## config.mk

```make
export PLATFORM = asap7
export DESIGN_NAME = cpu_run_ctrl
export DESIGN_NICKNAME = d
export VERILOG_FILES = /design/src/rtl/cpu_ctrl_pkg.sv /design/src/rtl/cpu_run_ctrl_sync_edge.sv /design/src/rtl/cpu_run_ctrl.sv
export SDC_FILE = /design/constraint.sdc
export NUM_CORES = 1
export LEC_CHECK = 0
export BUFFER_PORTS_ARGS = -buffer_cell BUFx2_ASAP7_75t_R
export CORE_MARGIN = 1.5
export CORE_UTILIZATION = 49
export CORNER = TC
export CTS_CLUSTER_DIAMETER = 25
export DETAILED_ROUTE_END_ITERATION = 10
export GPL_ROUTABILITY_DRIVEN = 1
export GPL_TIMING_DRIVEN = 0
export PLACE_DENSITY = 0.78
export SYNTH_ARGS = -nofsm -noshare
export SYNTH_HDL_FRONTEND = slang
export SYNTH_SLANG_ARGS = --single-unit
```

## constraint.sdc

```tcl
# times in ps, capacitances in fF
create_clock -name clk -period 380 [get_ports clk]
set_clock_uncertainty 20 [all_clocks]
set_input_delay 38 -clock clk [delete_from_list [all_inputs] [get_ports clk]]
set_output_delay 38 -clock clk [all_outputs]
set_load 1 [all_outputs]
```

## src/rtl/cpu_ctrl_pkg.sv

```systemverilog
// Shared encodings and defaults for the CPU run/step/halt sequencer.
package cpu_ctrl_pkg;

  typedef enum logic [2:0] {
    ST_IDLE      = 3'd0,
    ST_RESET     = 3'd1,
    ST_RUN       = 3'd2,
    ST_STEP_WAIT = 3'd3,
    ST_STEP_EXEC = 3'd4,
    ST_HALT      = 3'd5
  } state_e;

  // Why execution stopped; shared with the seven-segment display mux.
  typedef enum logic [1:0] {
    HR_NONE      = 2'd0,
    HR_SELF_LOOP = 2'd1,
    HR_TIMEOUT   = 2'd2,
    HR_ABORT     = 2'd3
  } halt_reason_e;

  localparam int unsigned DEF_RST_CYCLES = 4;
  localparam int unsigned DEF_MAX_CYCLES = 1000;
  localparam int unsigned DEF_CNT_W      = 16;

  // The CPU is out of reset in every state past RESET.
  function automatic logic cpu_live(input state_e s);
    return (s == ST_RUN) || (s == ST_STEP_WAIT) || (s == ST_STEP_EXEC) || (s == ST_HALT);
  endfunction

endpackage

```

## src/rtl/cpu_run_ctrl_sync_edge.sv

```systemverilog
// Two-flop synchroniser for a raw board input, plus a one-cycle rising-edge pulse.
module sync_edge (
  input  logic clk,
  input  logic rst,
  input  logic d_i,
  output logic level_o,
  output logic rise_o
);

  logic sync1_q, sync2_q, prev_q;

  always_ff @(posedge clk or negedge rst) begin
    if (!rst) begin
      sync1_q <= 1'b0;
      sync2_q <= 1'b0;
      prev_q  <= 1'b0;
    end else begin
      sync1_q <= d_i;
      sync2_q <= sync1_q;
      prev_q  <= sync2_q;
    end
  end

  assign level_o = sync2_q;
  assign rise_o  = sync2_q & ~prev_q;

endmodule

```

## src/rtl/cpu_run_ctrl.sv

```systemverilog
// Run/step/halt sequencer: owns the CPU reset and clock-enable, counts enabled
// cycles and stops on a PC self-loop or an expired cycle budget.
//   state      | meaning
//   IDLE       | CPU held in reset, waiting for start
//   RESET      | CPU reset asserted for RST_CYCLES cycles
//   RUN        | free-running, cpu_en every cycle
//   STEP_WAIT  | CPU out of reset, waiting for a step press
//   STEP_EXEC  | one enabled cycle for a step press
//   HALT       | stopped, CPU state preserved for display
module cpu_run_ctrl
  import cpu_ctrl_pkg::*;
#(
  parameter int unsigned RST_CYCLES = DEF_RST_CYCLES,
  parameter int unsigned CNT_W      = DEF_CNT_W,
  parameter int unsigned MAX_CYCLES = DEF_MAX_CYCLES
) (
  input  logic             clk,
  input  logic             rst,
  input  logic             start_i,
  input  logic             step_i,
  input  logic             step_mode_i,
  input  logic [31:0]      pc_i,
  input  logic [31:0]      pc_next_i,
  output logic             cpu_rst_n_o,
  output logic             cpu_en_o,
  output logic             halted_o,
  output logic             timeout_o,
  output logic [2:0]       state_o,
  output logic [CNT_W-1:0] cycle_cnt_o
);

  localparam logic [3:0]       RST_LOAD = 4'(RST_CYCLES - 1);
  localparam bit               TO_EN    = (MAX_CYCLES != 0);
  localparam logic [CNT_W-1:0] MAX_M1   = CNT_W'((MAX_CYCLES == 0) ? 0 : MAX_CYCLES - 1);

  logic start_lvl, step_rise;
  logic unused_start_rise, unused_step_lvl;

  sync_edge u_start_sync (
    .clk     (clk),
    .rst     (rst),
    .d_i     (start_i),
    .level_o (start_lvl),
    .rise_o  (unused_start_rise)
  );

  sync_edge u_step_sync (
    .clk     (clk),
    .rst     (rst),
    .d_i     (step_i),
    .level_o (unused_step_lvl),
    .rise_o  (step_rise)
  );

  state_e           state_q, state_d;
  logic [3:0]       rst_cnt_q, rst_cnt_d;
  logic [CNT_W-1:0] cnt_q, cnt_d;
  logic             timeout_q, timeout_d;
  logic             cpu_rst_n_q, cpu_rst_n_d;
  logic             halted_q, halted_d;
  logic             cpu_en;
  logic             halt_loop, halt_to;

  always_comb begin
    state_d   = state_q;
    rst_cnt_d = rst_cnt_q;
    cnt_d     = cnt_q;
    timeout_d = timeout_q;

    // Enable drops in the same cycle start is seen low, before the abort lands.
    cpu_en    = start_lvl && ((state_q == ST_RUN) || (state_q == ST_STEP_EXEC));
    halt_loop = (pc_next_i == pc_i);
    halt_to   = TO_EN && (cnt_q == MAX_M1);

    if (!start_lvl && (state_q != ST_IDLE)) begin
      state_d = ST_IDLE;
    end else begin
      case (state_q)
        ST_IDLE: begin
          if (start_lvl) begin
            state_d   = ST_RESET;
            rst_cnt_d = RST_LOAD;
          end
        end
        ST_RESET: begin
          cnt_d     = '0;
          timeout_d = 1'b0;
          if (rst_cnt_q == 4'd0) state_d = step_mode_i ? ST_STEP_WAIT : ST_RUN;
          else                   rst_cnt_d = rst_cnt_q - 4'd1;
        end
        ST_RUN, ST_STEP_EXEC: begin
          if (cnt_q != '1) cnt_d = cnt_q + CNT_W'(1);
          if (halt_to) timeout_d = 1'b1;
          if (halt_loop || halt_to)       state_d = ST_HALT;
          else if (state_q == ST_STEP_EXEC) state_d = ST_STEP_WAIT;
        end
        ST_STEP_WAIT: begin
          if (step_rise) state_d = ST_STEP_EXEC;
        end
        ST_HALT: ;
        default: state_d = ST_IDLE;
      endcase
    end

    // Registered from next state so the CPU reset never glitches.
    cpu_rst_n_d = cpu_live(state_d);
    halted_d    = (state_d == ST_HALT);
  end

  always_ff @(posedge clk or negedge rst) begin
    if (!rst) begin
      state_q     <= ST_IDLE;
      rst_cnt_q   <= 4'd0;
      cnt_q       <= '0;
      timeout_q   <= 1'b0;
      cpu_rst_n_q <= 1'b0;
      halted_q    <= 1'b0;
    end else begin
      state_q     <= state_d;
      rst_cnt_q   <= rst_cnt_d;
      cnt_q       <= cnt_d;
      timeout_q   <= timeout_d;
      cpu_rst_n_q <= cpu_rst_n_d;
      halted_q    <= halted_d;
    end
  end

  assign cpu_rst_n_o = cpu_rst_n_q;
  assign cpu_en_o    = cpu_en;
  assign halted_o    = halted_q;
  assign timeout_o   = timeout_q;
  assign state_o     = state_q;
  assign cycle_cnt_o = cnt_q;

endmodule
```

==> flow_metrics.py, run 1 <==
metrics = {
    "global_routing": {
        "track_usage_pct": 7.60,
        "grt-ovfl-total": 0,
        "grt_pass1_vias": 2622,
        "grt_pass1_wl_mm": 1.24,
        "grt_max_degree": 32,
    },
    "setup_path": {
        "crit_fanout": 10,
        "regToRegStartpoint": "state_o[1]$_DFF_PN0_",
        "r2r_end": "cycle_cnt_o[2]$_DFFE_PN0P_",
        "critPathSlowestCell": "DFFASRHQNx1",
        "critPathArrivalTime_ps": 364,
        "rrSetupSlack_ps": 27,
        "critical_path_required_ps": 392,
        "cpPeakStageDelay_ps": 86,
        "r2r_cells": 7,
        "critPathTopFamily": "flip-flops",
        "worstSetupPathType": "reg2reg",
        "cp-end-kind": "register",
        "cp-start-kind": "register",
        "crit_chain": "NAND2x1 -> OR2x2 -> BUFx2 -> AO21x1 -> BUFx3 -> AOI211x1 -> AOI21x1",
        "path_buf_inv": 2,
    },
    "place": {
        "dp_cells": 423,
        "detailed_place.area_sq_um": 43.8,
        "port_buffers": 91,
        "place_congestion": 0.547,
        "dp_slack_ps": 30.3,
        "dp_hpwl_um": 635,
    },
    "power_and_ir_drop": {
        "leakage_nw": 35.1,
        "powerDensity_mw_per_mm2": 5580,
        "internal_power_mw": 0.159,
        "p_seq_share_pct": 31.3,
        "switching_share_pct": 36.6,
        "p_comb_share_pct": 42.7,
        "peakVddDrop_mv": 2.15,
        "power_frac_clock_pct": 26.0,
        "p_switching_mw": 0.0918,
    },
    "timing": {
        "hold_viol_final": 0,
        "clock.fmax_ghz": 2.83,
        "slew_violations": 0,
        "period_share_pct": 92.8,
        "setup_ws_ps": 27.2,
        "relSlewSlack_pct": 56.2,
        "fin_crit_ps": 353,
        "rsz0062_at_grt": "no",
        "fin_setup_tns_ps": 0,
        "setup_viol": 0,
        "worst_pin_slew_ps": 140,
    },
    "clocking": {
        "cts.sinks": 31,
        "cts_resized": 0,
        "cts_hold_buf": 7,
        "cts_tree": "built",
        "htree_levels": 2,
        "cts_buffers": 5,
        "path_clk_slew_ps": 30,
        "clock_path_buffers": 2,
        "cts_setup_buffers": 0,
        "clock_latency_ps": 51,
        "root_buffer": "BUFx2",
    },
    "job": {
        "drv_cap": 0,
    },
    "routing": {
        "drt_pass1_iterations": 4,
        "drc": 0,
        "avgRoutedWirePerCell_um": 1.75,
        "wl_um": 765,
        "ant_nets": 0,
        "avgViaCountPerCell": 6.13,
        "drtIter0Drc": 51,
        "via_count": 2679,
    },
    "finish": {
        "fin_util_pct": 66.8,
        "drive_gt1_share_pct": 49.1,
        "stdcell_area_sq_um": 45.0,
        "diodes": 0,
        "finalNetCount": 446,
        "area_growth_pct": 32.1,
        "fillers": 375,
        "final_cell_count_no_fill": 437,
    },
    "synth": {
        "synth-adder-area-share_pct": 0,
        "synth_compound_area_share_pct": 20.8,
        "ys_seq_area_share_pct": 34.5,
        "synthSimpleGateAreaFrac_pct": 21.9,
        "synthXorXnorAreaFrac_pct": 15.5,
        "ys_seq_elements": 31,
        "ys_types": 34,
        "synth_cells": 242,
        "synth_comb_area_leader": "simple AND/OR/NAND/NOR gates",
        "ys_warn_count": 1,
        "avgSynthCellArea_sq_um": 0.141,
        "synth.cell_area_sq_um": 34.1,
    },
    "floorplan": {
        "fp.coreArea_sq_um": 67.4,
        "die_y_um": 11.3,
        "rows": 30,
        "initial_utilization_pct": 50.6,
        "ios": 92,
        "die_x_um": 11.3,
        "dieArea_sq_um": 129,
    },
    "run_status": {
        "status": "complete, no violations",
    },
    "min_path": {
        "worstHoldPathType": "in2async",
    },
}
[power by group through the flow]
stage                     combinational, mW  clock (mW)  sequential [mW]
after floorplan                      0.0800           0           0.0795
after global placement                0.105           0           0.0806
after detailed placement              0.106           0           0.0805
after CTS                             0.107      0.0664           0.0785
after global routing                  0.112      0.0689           0.0790
final                                 0.107      0.0652           0.0785
[registers in the layout, indices dropped and copies added, names as in the netlist]
register and count:
cycle_cnt_o 16, cpu_rst_n_o 1, u_step_sync.sync1_q 1, halted_o 1, u_start_sync.sync1_q 1, timeout_o 1, rst_cnt_q 4, state_o 3
u_step_sync.level_o 1, u_step_sync.prev_q 1, u_start_sync.level_o 1
[through the flow]
step                      power, mW  hold slack [ps]
after global routing          0.260            0.823
after global placement        0.185             23.5
final                         0.251             1.83
after floorplan               0.159            -3.16
after CTS                     0.252             1.27
after detailed placement      0.186             23.5
[cell type report]
cell class / instances / area [sq um] / share of cell area (%)
flip-flops and latches: 31 / 11.8 / 26.1
multi-input cells: 168 / 19.8 / 44.1
plain buffers: 12 / 1.12 / 2.49
inverters: 30 / 1.31 / 2.92
repair buffers: 98 / 7.14 / 15.9
well taps: 60 / 1.75 / 3.89
clock buffers: 7 / 0.744 / 1.65
tie cells: 31 / 1.36 / 3.01
[synth_stat cells]
master / count / area share (%)
NAND2x1: 10 / 2.6
OA21x2: 16 / 4.8
AND4x1: 7 / 2.1
OR2x4: 1 / 0.34
BUFx2: 7 / 1.5
NOR2x1: 10 / 2.6
XOR2x2: 1 / 0.47
TIEHIx1: 1 / 0.13
OA211x2: 3 / 1.0
AOI211x1: 10 / 5.1
OAI21x1: 10 / 3.4
AND2x2: 6 / 1.5
XNOR2x2: 32 / 15
AO21x2: 1 / 0.30
BUFx3: 2 / 0.51
NOR2x2: 1 / 0.43
DFFASRHQNx1: 31 / 35
AO21x1: 10 / 2.6
OR4x1: 6 / 1.8
OR4x2: 1 / 0.34
AOI21x1: 4 / 1.4
NAND3x1: 2 / 0.94
OR2x2: 5 / 1.3
AO32x1: 2 / 0.68
INVx1: 30 / 3.9
OA31x2: 1 / 0.64
OR5x1: 1 / 0.34
OR3x1: 13 / 3.3
AND3x1: 5 / 1.3
OAI22x1: 1 / 0.43
AND5x1: 6 / 2.1
NOR3x1: 2 / 0.94
BUFx6f: 3 / 1.3
AO221x1: 1 / 0.43
[per-layer routing]
metal | share of wire, % | global-route usage [%] | up-vias | wire (um)
M7 | 0 | 0 | - | 0
M3 | 42 | 13.4 | 182 | 324
M6 | 0 | 0 | 0 | 0
M4 | 18 | 6.93 | 22 | 140
M5 | 2.6 | 2.01 | 0 | 20
M2 | 36 | 15.3 | 1404 | 279
M1 | - | - | 1071 | -
[layout by cell type, fill, tap and decap left out, types with 5 or more instances in the layout]
cell,Yosys,final
DFFASRHQNx1,31,31
AOI211x1,10,10
AND2x2,6,6
XNOR2x2,32,32
OR2x2,5,5
OR3x1,13,13
BUFx2,7,110
INVx1,30,30
AND4x1,7,7
NAND2x1,10,10
AND5x1,6,6
OAI21x1,10,10
OA21x2,16,16
AND3x1,5,5
AO21x1,10,10
OR4x1,6,6
TIEHIx1,1,31
NOR2x1,10,10
[cells by family (layout without fill, tap and decap cells)]
group                     count (synthesis)  in the layout
AOI/OAI and AO/OA                        59             59
other                                     1             31
xor gates and xnor gates                 33             33
buffers and inverters                    42            147
and+or+nand+nor                          76             76
DFF                                      31             31
[worst max path at each step]
stage / startpoint / to / slack [ps] / depth (start not counted)
after floorplan: cycle_cnt_o[0]$_DFFE_PN0P_ / cycle_cnt_o[5]$_DFFE_PN0P_ / 56 / 7
after global placement: state_o[1]$_DFF_PN0_ / cycle_cnt_o[13]$_DFFE_PN0P_ / 31 / 7
after detailed placement: state_o[1]$_DFF_PN0_ / cycle_cnt_o[2]$_DFFE_PN0P_ / 30 / 7
after CTS: state_o[1]$_DFF_PN0_ / cycle_cnt_o[2]$_DFFE_PN0P_ / 27 / 7
after global routing: state_o[1]$_DFF_PN0_ / cycle_cnt_o[13]$_DFFE_PN0P_ / 19 / 7
final: state_o[1]$_DFF_PN0_ / cycle_cnt_o[2]$_DFFE_PN0P_ / 27 / 7
Note: power is estimated with default switching activity, not from simulation.
==> run 2: changes to the inputs <==
--- a/config.mk
+++ b/config.mk
@@ -6,6 +6,7 @@
 export NUM_CORES = 1
 export LEC_CHECK = 0
 export BUFFER_PORTS_ARGS = -buffer_cell BUFx2_ASAP7_75t_R
+export CORE_ASPECT_RATIO = 0.8
 export CORE_MARGIN = 1.5
 export CORE_UTILIZATION = 49
 export CORNER = TC
==> run 2 against run 1 <==
Against the previous run: hold slack worse by 2.0 ps; largest power group unchanged; total power is 0.58% lower; the run now ends with hold timing unresolved; worst setup slack worse by 3.5 ps; global-route usage hardly changed; clock-buffer cell count stayed put; via count is 2.4% higher; wire length is 2.5% higher; fmax is 0.98% lower.
==> flow_metrics.py, run 2 (synthesis gave the netlist of run 1 again) <==
metrics = {
    "floorplan": {
        "die_x_um": 12.3,
        "die_y_um": 10.5,
        "fp.coreArea_sq_um": 67.7,
        "dieArea_sq_um": 129,
        "initial_utilization_pct": 50.3,
        "rows": 27,
        "ios": 92,
    },
    "global_routing": {
        "track_usage_pct": 7.56,
        "grt_pass1_vias": 2764,
        "grt_max_degree": 32,
        "grt_pass1_wl_mm": 1.27,
        "grt-ovfl-total": 0,
    },
    "setup_path": {
        "critical_path_required_ps": 394,
        "cp-startpoint": "state_o[1]$_DFF_PN0_",
        "cp-end-kind": "register",
        "r2r_cells": 7,
        "r2r_end": "cycle_cnt_o[2]$_DFFE_PN0P_",
        "cp-start-kind": "register",
        "regToRegStartpoint": "state_o[1]$_DFF_PN0_",
        "rrSetupSlack_ps": 24,
        "worstSetupPathType": "reg2reg",
        "critPathArrivalTime_ps": 370,
        "crit_fanout": 10,
    },
    "finish": {
        "largest_register_ffs": 16,
        "final_common_cell": "BUFx2",
        "area_growth_pct": 31.6,
        "final_cell_count_no_fill": 432,
        "finalNetCount": 446,
        "drive_gt1_share_pct": 49.2,
        "diodes": 0,
        "layout_common_cells": "BUFx2 (111), XNOR2x2 (32), DFFASRHQNx1 (31), TIEHIx1 (31), INVx1 (30)",
    },
    "run_status": {
        "violations": "hold timing",
        "status": "finished, violations left",
    },
    "timing": {
        "hold_viol_final": 1,
        "worst_pin_slew_ps": 135,
        "setup_viol": 0,
        "slew_violations": 0,
        "fin_crit_ps": 356,
        "period_share_pct": 93.8,
        "rsz0062_at_grt": "no",
        "fin_setup_tns_ps": 0,
        "relSlewSlack_pct": 57.7,
        "clock.fmax_ghz": 2.81,
        "hold-worst-slack_ps": -0.138,
    },
    "routing": {
        "avgRoutedWirePerCell_um": 1.81,
        "drtIter0Drc": 82,
        "drt_pass1_iterations": 2,
        "wl_um": 784,
        "via_count": 2743,
        "ant_nets": 0,
        "drc": 0,
        "avgViaCountPerCell": 6.35,
    },
    "clocking": {
        "cts_buffers": 5,
        "root_buffer": "BUFx2",
        "clock_latency_ps": 52,
        "path_clk_slew_ps": 32,
        "clock_path_buffers": 2,
        "cts_setup_buffers": 0,
        "cts.sinks": 31,
        "cts_tree": "built",
        "htree_levels": 2,
    },
    "place": {
        "port_buffers": 91,
        "dp_hpwl_um": 659,
        "dp_cells": 417,
        "place_congestion": 0.542,
    },
    "min_path": {
        "worstHoldPathType": "in2async",
    },
    "power_and_ir_drop": {
        "peakVddDrop_mv": 3.06,
        "leakage_nw": 35.0,
        "powerDensity_mw_per_mm2": 5570,
    },
    "job": {
        "drv_cap": 0,
    },
}
## run 2: cell count changes in the layout (fill, tap and decap cells not counted), sizes merged
cell | before | now
INV | 30 | 31
## run 2: metrics by stage
| step | instance area (sq um) | utilization [%] | power (mW) | setup WS (ps) |
|---|---|---|---|---|
| floorplan | 35.4 | - | 0.159 | 56.3 |
| CTS | 44.8 | 66.2 | 0.249 | 28.3 |
| finish | 44.8 | 66.2 | 0.250 | 23.7 |
| global route | 44.8 | 66.2 | 0.258 | 14.5 |
| global placement | 43.6 | 64.4 | 0.186 | 33.3 |
| detailed placement | 43.6 | 64.4 | 0.187 | 29.7 |
## run 2: power by group
part           total [mW]  internal (mW)  switching (mW)
combinational       0.108         0.0555          0.0523
sequential         0.0787         0.0704         0.00826
clock              0.0630         0.0281          0.0349
## run 2: layout make-up
| cell class | count | area [sq um] |
|---|---|---|
| fillers | 385 | 22.9 |
| multi-input cells | 168 | 19.8 |
| flip-flops and latches | 31 | 11.8 |
| repair buffers | 98 | 7.14 |
| well taps | 54 | 1.57 |
| tie cells | 31 | 1.36 |
| inverters | 30 | 1.31 |
| plain buffers | 12 | 1.12 |
| clock buffers | 7 | 0.642 |
| clock inverters | 1 | 0.0875 |
## run 2: repair_timing
action / in CTS / in global routing
endpoints found under the hold margin: 33 / 0
gates resized for setup: 0 / 0
hold buffers: 7 / 0
## run 2: worst max-delay path by stage
| stage | endpoint | slack, ps | cells past startpoint |
|---|---|---|---|
| finish | cycle_cnt_o[2]$_DFFE_PN0P_ | 24 | 7 |
| global route | cycle_cnt_o[2]$_DFFE_PN0P_ | 14 | 7 |
| CTS | cycle_cnt_o[2]$_DFFE_PN0P_ | 28 | 7 |
| detailed placement | cycle_cnt_o[4]$_DFFE_PN0P_ | 30 | 7 |
| global placement | cycle_cnt_o[4]$_DFFE_PN0P_ | 33 | 7 |
| floorplan | cycle_cnt_o[5]$_DFFE_PN0P_ | 56 | 7 |
## run 2: layer usage
metal | wire (um) | vias up | track usage, %
M7 | 0 | - | 0
M6 | 0 | 0 | 0
M5 | 67 | 0 | 4.30
M4 | 88 | 60 | 3.72
M3 | 349 | 195 | 14.0
M2 | 278 | 1416 | 15.3
M1 | - | 1072 | -
## run 2: critical path, cell delays in order, from the launching register on
cell,delay (ps)
DFFASRHQNx1,88
NAND2x1,50
OR2x2,31
BUFx2,30
AO21x1,40
BUFx3,41
AOI211x1,20
AOI21x1,16
==> run 3: changes to the inputs <==
--- a/config.mk
+++ b/config.mk
@@ -8,13 +8,13 @@
 export BUFFER_PORTS_ARGS = -buffer_cell BUFx2_ASAP7_75t_R
 export CORE_ASPECT_RATIO = 0.8
 export CORE_MARGIN = 1.5
-export CORE_UTILIZATION = 49
+export CORE_UTILIZATION = 30
 export CORNER = TC
+export CTS_BUF_LIST = BUFx2_ASAP7_75t_R
 export CTS_CLUSTER_DIAMETER = 25
 export DETAILED_ROUTE_END_ITERATION = 10
 export GPL_ROUTABILITY_DRIVEN = 1
 export GPL_TIMING_DRIVEN = 0
-export PLACE_DENSITY = 0.78
 export SYNTH_ARGS = -nofsm -noshare
 export SYNTH_HDL_FRONTEND = slang
 export SYNTH_SLANG_ARGS = --single-unit
==> run 3 against run 2 <==
Against the previous run: the run now ends clean; final area increased by 0.88%; sequential share of layout area decreased by 0.23 points; clock-buffer cell count decreased by 2; hold slack improved by 11 ps; critical path depth unchanged; largest cell class unchanged; highest routed layer unchanged.
==> flow_metrics.py, run 3 (synthesis gave the netlist of run 1 again) <==
metrics = {
    "routing": {
        "avgRoutedWirePerCell_um": 1.87,
        "avgViaCountPerCell": 6.17,
        "wl_m3_um": 356,
        "top_layer": "M5",
        "wl_m4_um": 58,
        "wl_um": 837,
        "ant_nets": 0,
        "drt_pass1_iterations": 3,
        "wl_m2_um": 312,
        "via_count": 2765,
        "drtIter0Drc": 42,
        "drc": 0,
    },
    "global_routing": {
        "grt-ovfl-total": 0,
        "grt_pass1_vias": 2743,
        "grt_pass1_wl_mm": 1.31,
        "track_usage_pct": 5.53,
        "grt_max_degree": 30,
    },
    "power_and_ir_drop": {
        "powerDensity_mw_per_mm2": 5280,
        "leakage_nw": 34.9,
        "peakVddDrop_mv": 1.45,
        "finalPower_mw": 0.239,
    },
    "finish": {
        "finalNetCount": 448,
        "layout_common_cells": "BUFx2 (112), XNOR2x2 (32), DFFASRHQNx1 (31), TIEHIx1 (31), INVx1 (30)",
        "drive_gt1_share_pct": 49.5,
        "diodes": 0,
        "stdcell_area_sq_um": 45.2,
        "final_cell_count_no_fill": 448,
        "largest_register_ffs": 16,
        "area_growth_pct": 32.7,
        "final_common_cell": "BUFx2",
        "fin_util_pct": 41.5,
    },
    "clocking": {
        "clock_path_buffers": 2,
        "htree_levels": 2,
        "clock_latency_ps": 53,
        "cts_buffers": 5,
        "cts.sinks": 31,
        "path_clk_slew_ps": 34,
        "root_buffer": "BUFx2",
        "cts_tree": "built",
    },
    "timing": {
        "fin_setup_tns_ps": 0,
        "fin_crit_ps": 356,
        "slew_violations": 0,
        "period_share_pct": 93.7,
        "hold_viol_final": 0,
        "clock.fmax_ghz": 2.81,
        "setup_viol": 0,
        "rsz0062_at_grt": "no",
        "relSlewSlack_pct": 58.6,
        "worst_pin_slew_ps": 132,
        "hold-worst-slack_ps": 10.4,
        "setup_ws_ps": 23.8,
    },
    "setup_path": {
        "crit_chain": "NAND2x1 -> OR2x2 -> BUFx2 -> AO21x1 -> BUFx3 -> AOI211x1 -> AOI21x1",
        "critical_path_required_ps": 394,
        "critPathSlowestCell": "DFFASRHQNx1",
        "worstSetupPathType": "reg2reg",
        "rrSetupSlack_ps": 24,
        "regToRegStartpoint": "state_o[1]$_DFF_PN0_",
        "crit_end": "cycle_cnt_o[2]$_DFFE_PN0P_",
        "critPathTopFamily": "flip-flops",
        "critPathArrivalTime_ps": 370,
        "r2r_end": "cycle_cnt_o[2]$_DFFE_PN0P_",
        "critical_path_cell_count": 7,
        "r2r_cells": 7,
        "crit_fanout": 10,
        "cp-startpoint": "state_o[1]$_DFF_PN0_",
        "cp-start-kind": "register",
        "path_buf_inv": 2,
        "cpPeakStageDelay_ps": 87,
        "cp-end-kind": "register",
    },
    "place": {
        "dp_slack_ps": 30.6,
        "detailed_place.area_sq_um": 44.0,
        "place_congestion": 0.547,
        "dp_hpwl_um": 698,
        "port_buffers": 91,
        "dp_cells": 431,
    },
    "floorplan": {
        "die_x_um": 14.9,
        "die_y_um": 12.5,
        "fp.coreArea_sq_um": 109,
        "ios": 92,
        "dieArea_sq_um": 187,
        "rows": 34,
        "initial_utilization_pct": 31.2,
    },
    "job": {
        "drv_cap": 0,
    },
    "run_status": {
        "status": "complete, no violations",
    },
    "min_path": {
        "worstHoldPathType": "in2async",
    },
}
==> run 3: where the power goes <==
part	internal [mW]	leakage (nW)	total (mW)	switching, mW
Clock	0.0160	0.546	0.0521	0.0361
Combinational	0.0558	29.6	0.108	0.0525
Sequential	0.0704	4.69	0.0785	0.00803
==> run 3: final cells by class <==
type / count / area [sq um]
plain buffers: 12 / 1.12
clock buffers: 5 / 0.365
clock inverters: 3 / 0.204
fillers: 572 / 63.8
inverters: 30 / 1.31
multi-input cells: 168 / 19.8
flip-flops and latches: 31 / 11.8
well taps: 68 / 1.98
tie cells: 31 / 1.36
repair buffers: 100 / 7.29
==> run 3: worst register-to-register path: stages (launching register included) <==
cell and delay (ps):
DFFASRHQNx1 87, NAND2x1 51, OR2x2 32, BUFx2 30, AO21x1 40, BUFx3 41, AOI211x1 21, AOI21x1 16
==> run 3: worst min path at each step <==
stage	from	slack, ps	endpoint	cells past startpoint
after CTS	step_i	8	u_step_sync.sync1_q$_DFF_PN0_	4
after global routing	step_i	7	u_step_sync.sync1_q$_DFF_PN0_	4
after detailed placement	start_i	24	u_start_sync.sync1_q$_DFF_PN0_	1
after floorplan	rst	-3	cpu_rst_n_o$_DFF_PN0_	0
after global placement	step_i	24	u_step_sync.sync1_q$_DFF_PN0_	1
final	rst	10	cycle_cnt_o[11]$_DFFE_PN0P_	3
==> run 3: routing by layer <==
metal	GRT usage, %	vias to the layer above
M1	-	1076
M2	11.5	1447
M3	9.94	153
M4	1.72	89
M5	4.30	0
M6	0	0
M7	0	-
==> run 3: what timing repair did <==
action | 4_1_cts | 5_1_grt
gates resized for setup | 0 | 0
hold buffers | 9 | 0
setup buffers | 0 | 0
endpoints found under the hold margin | 33 | 0
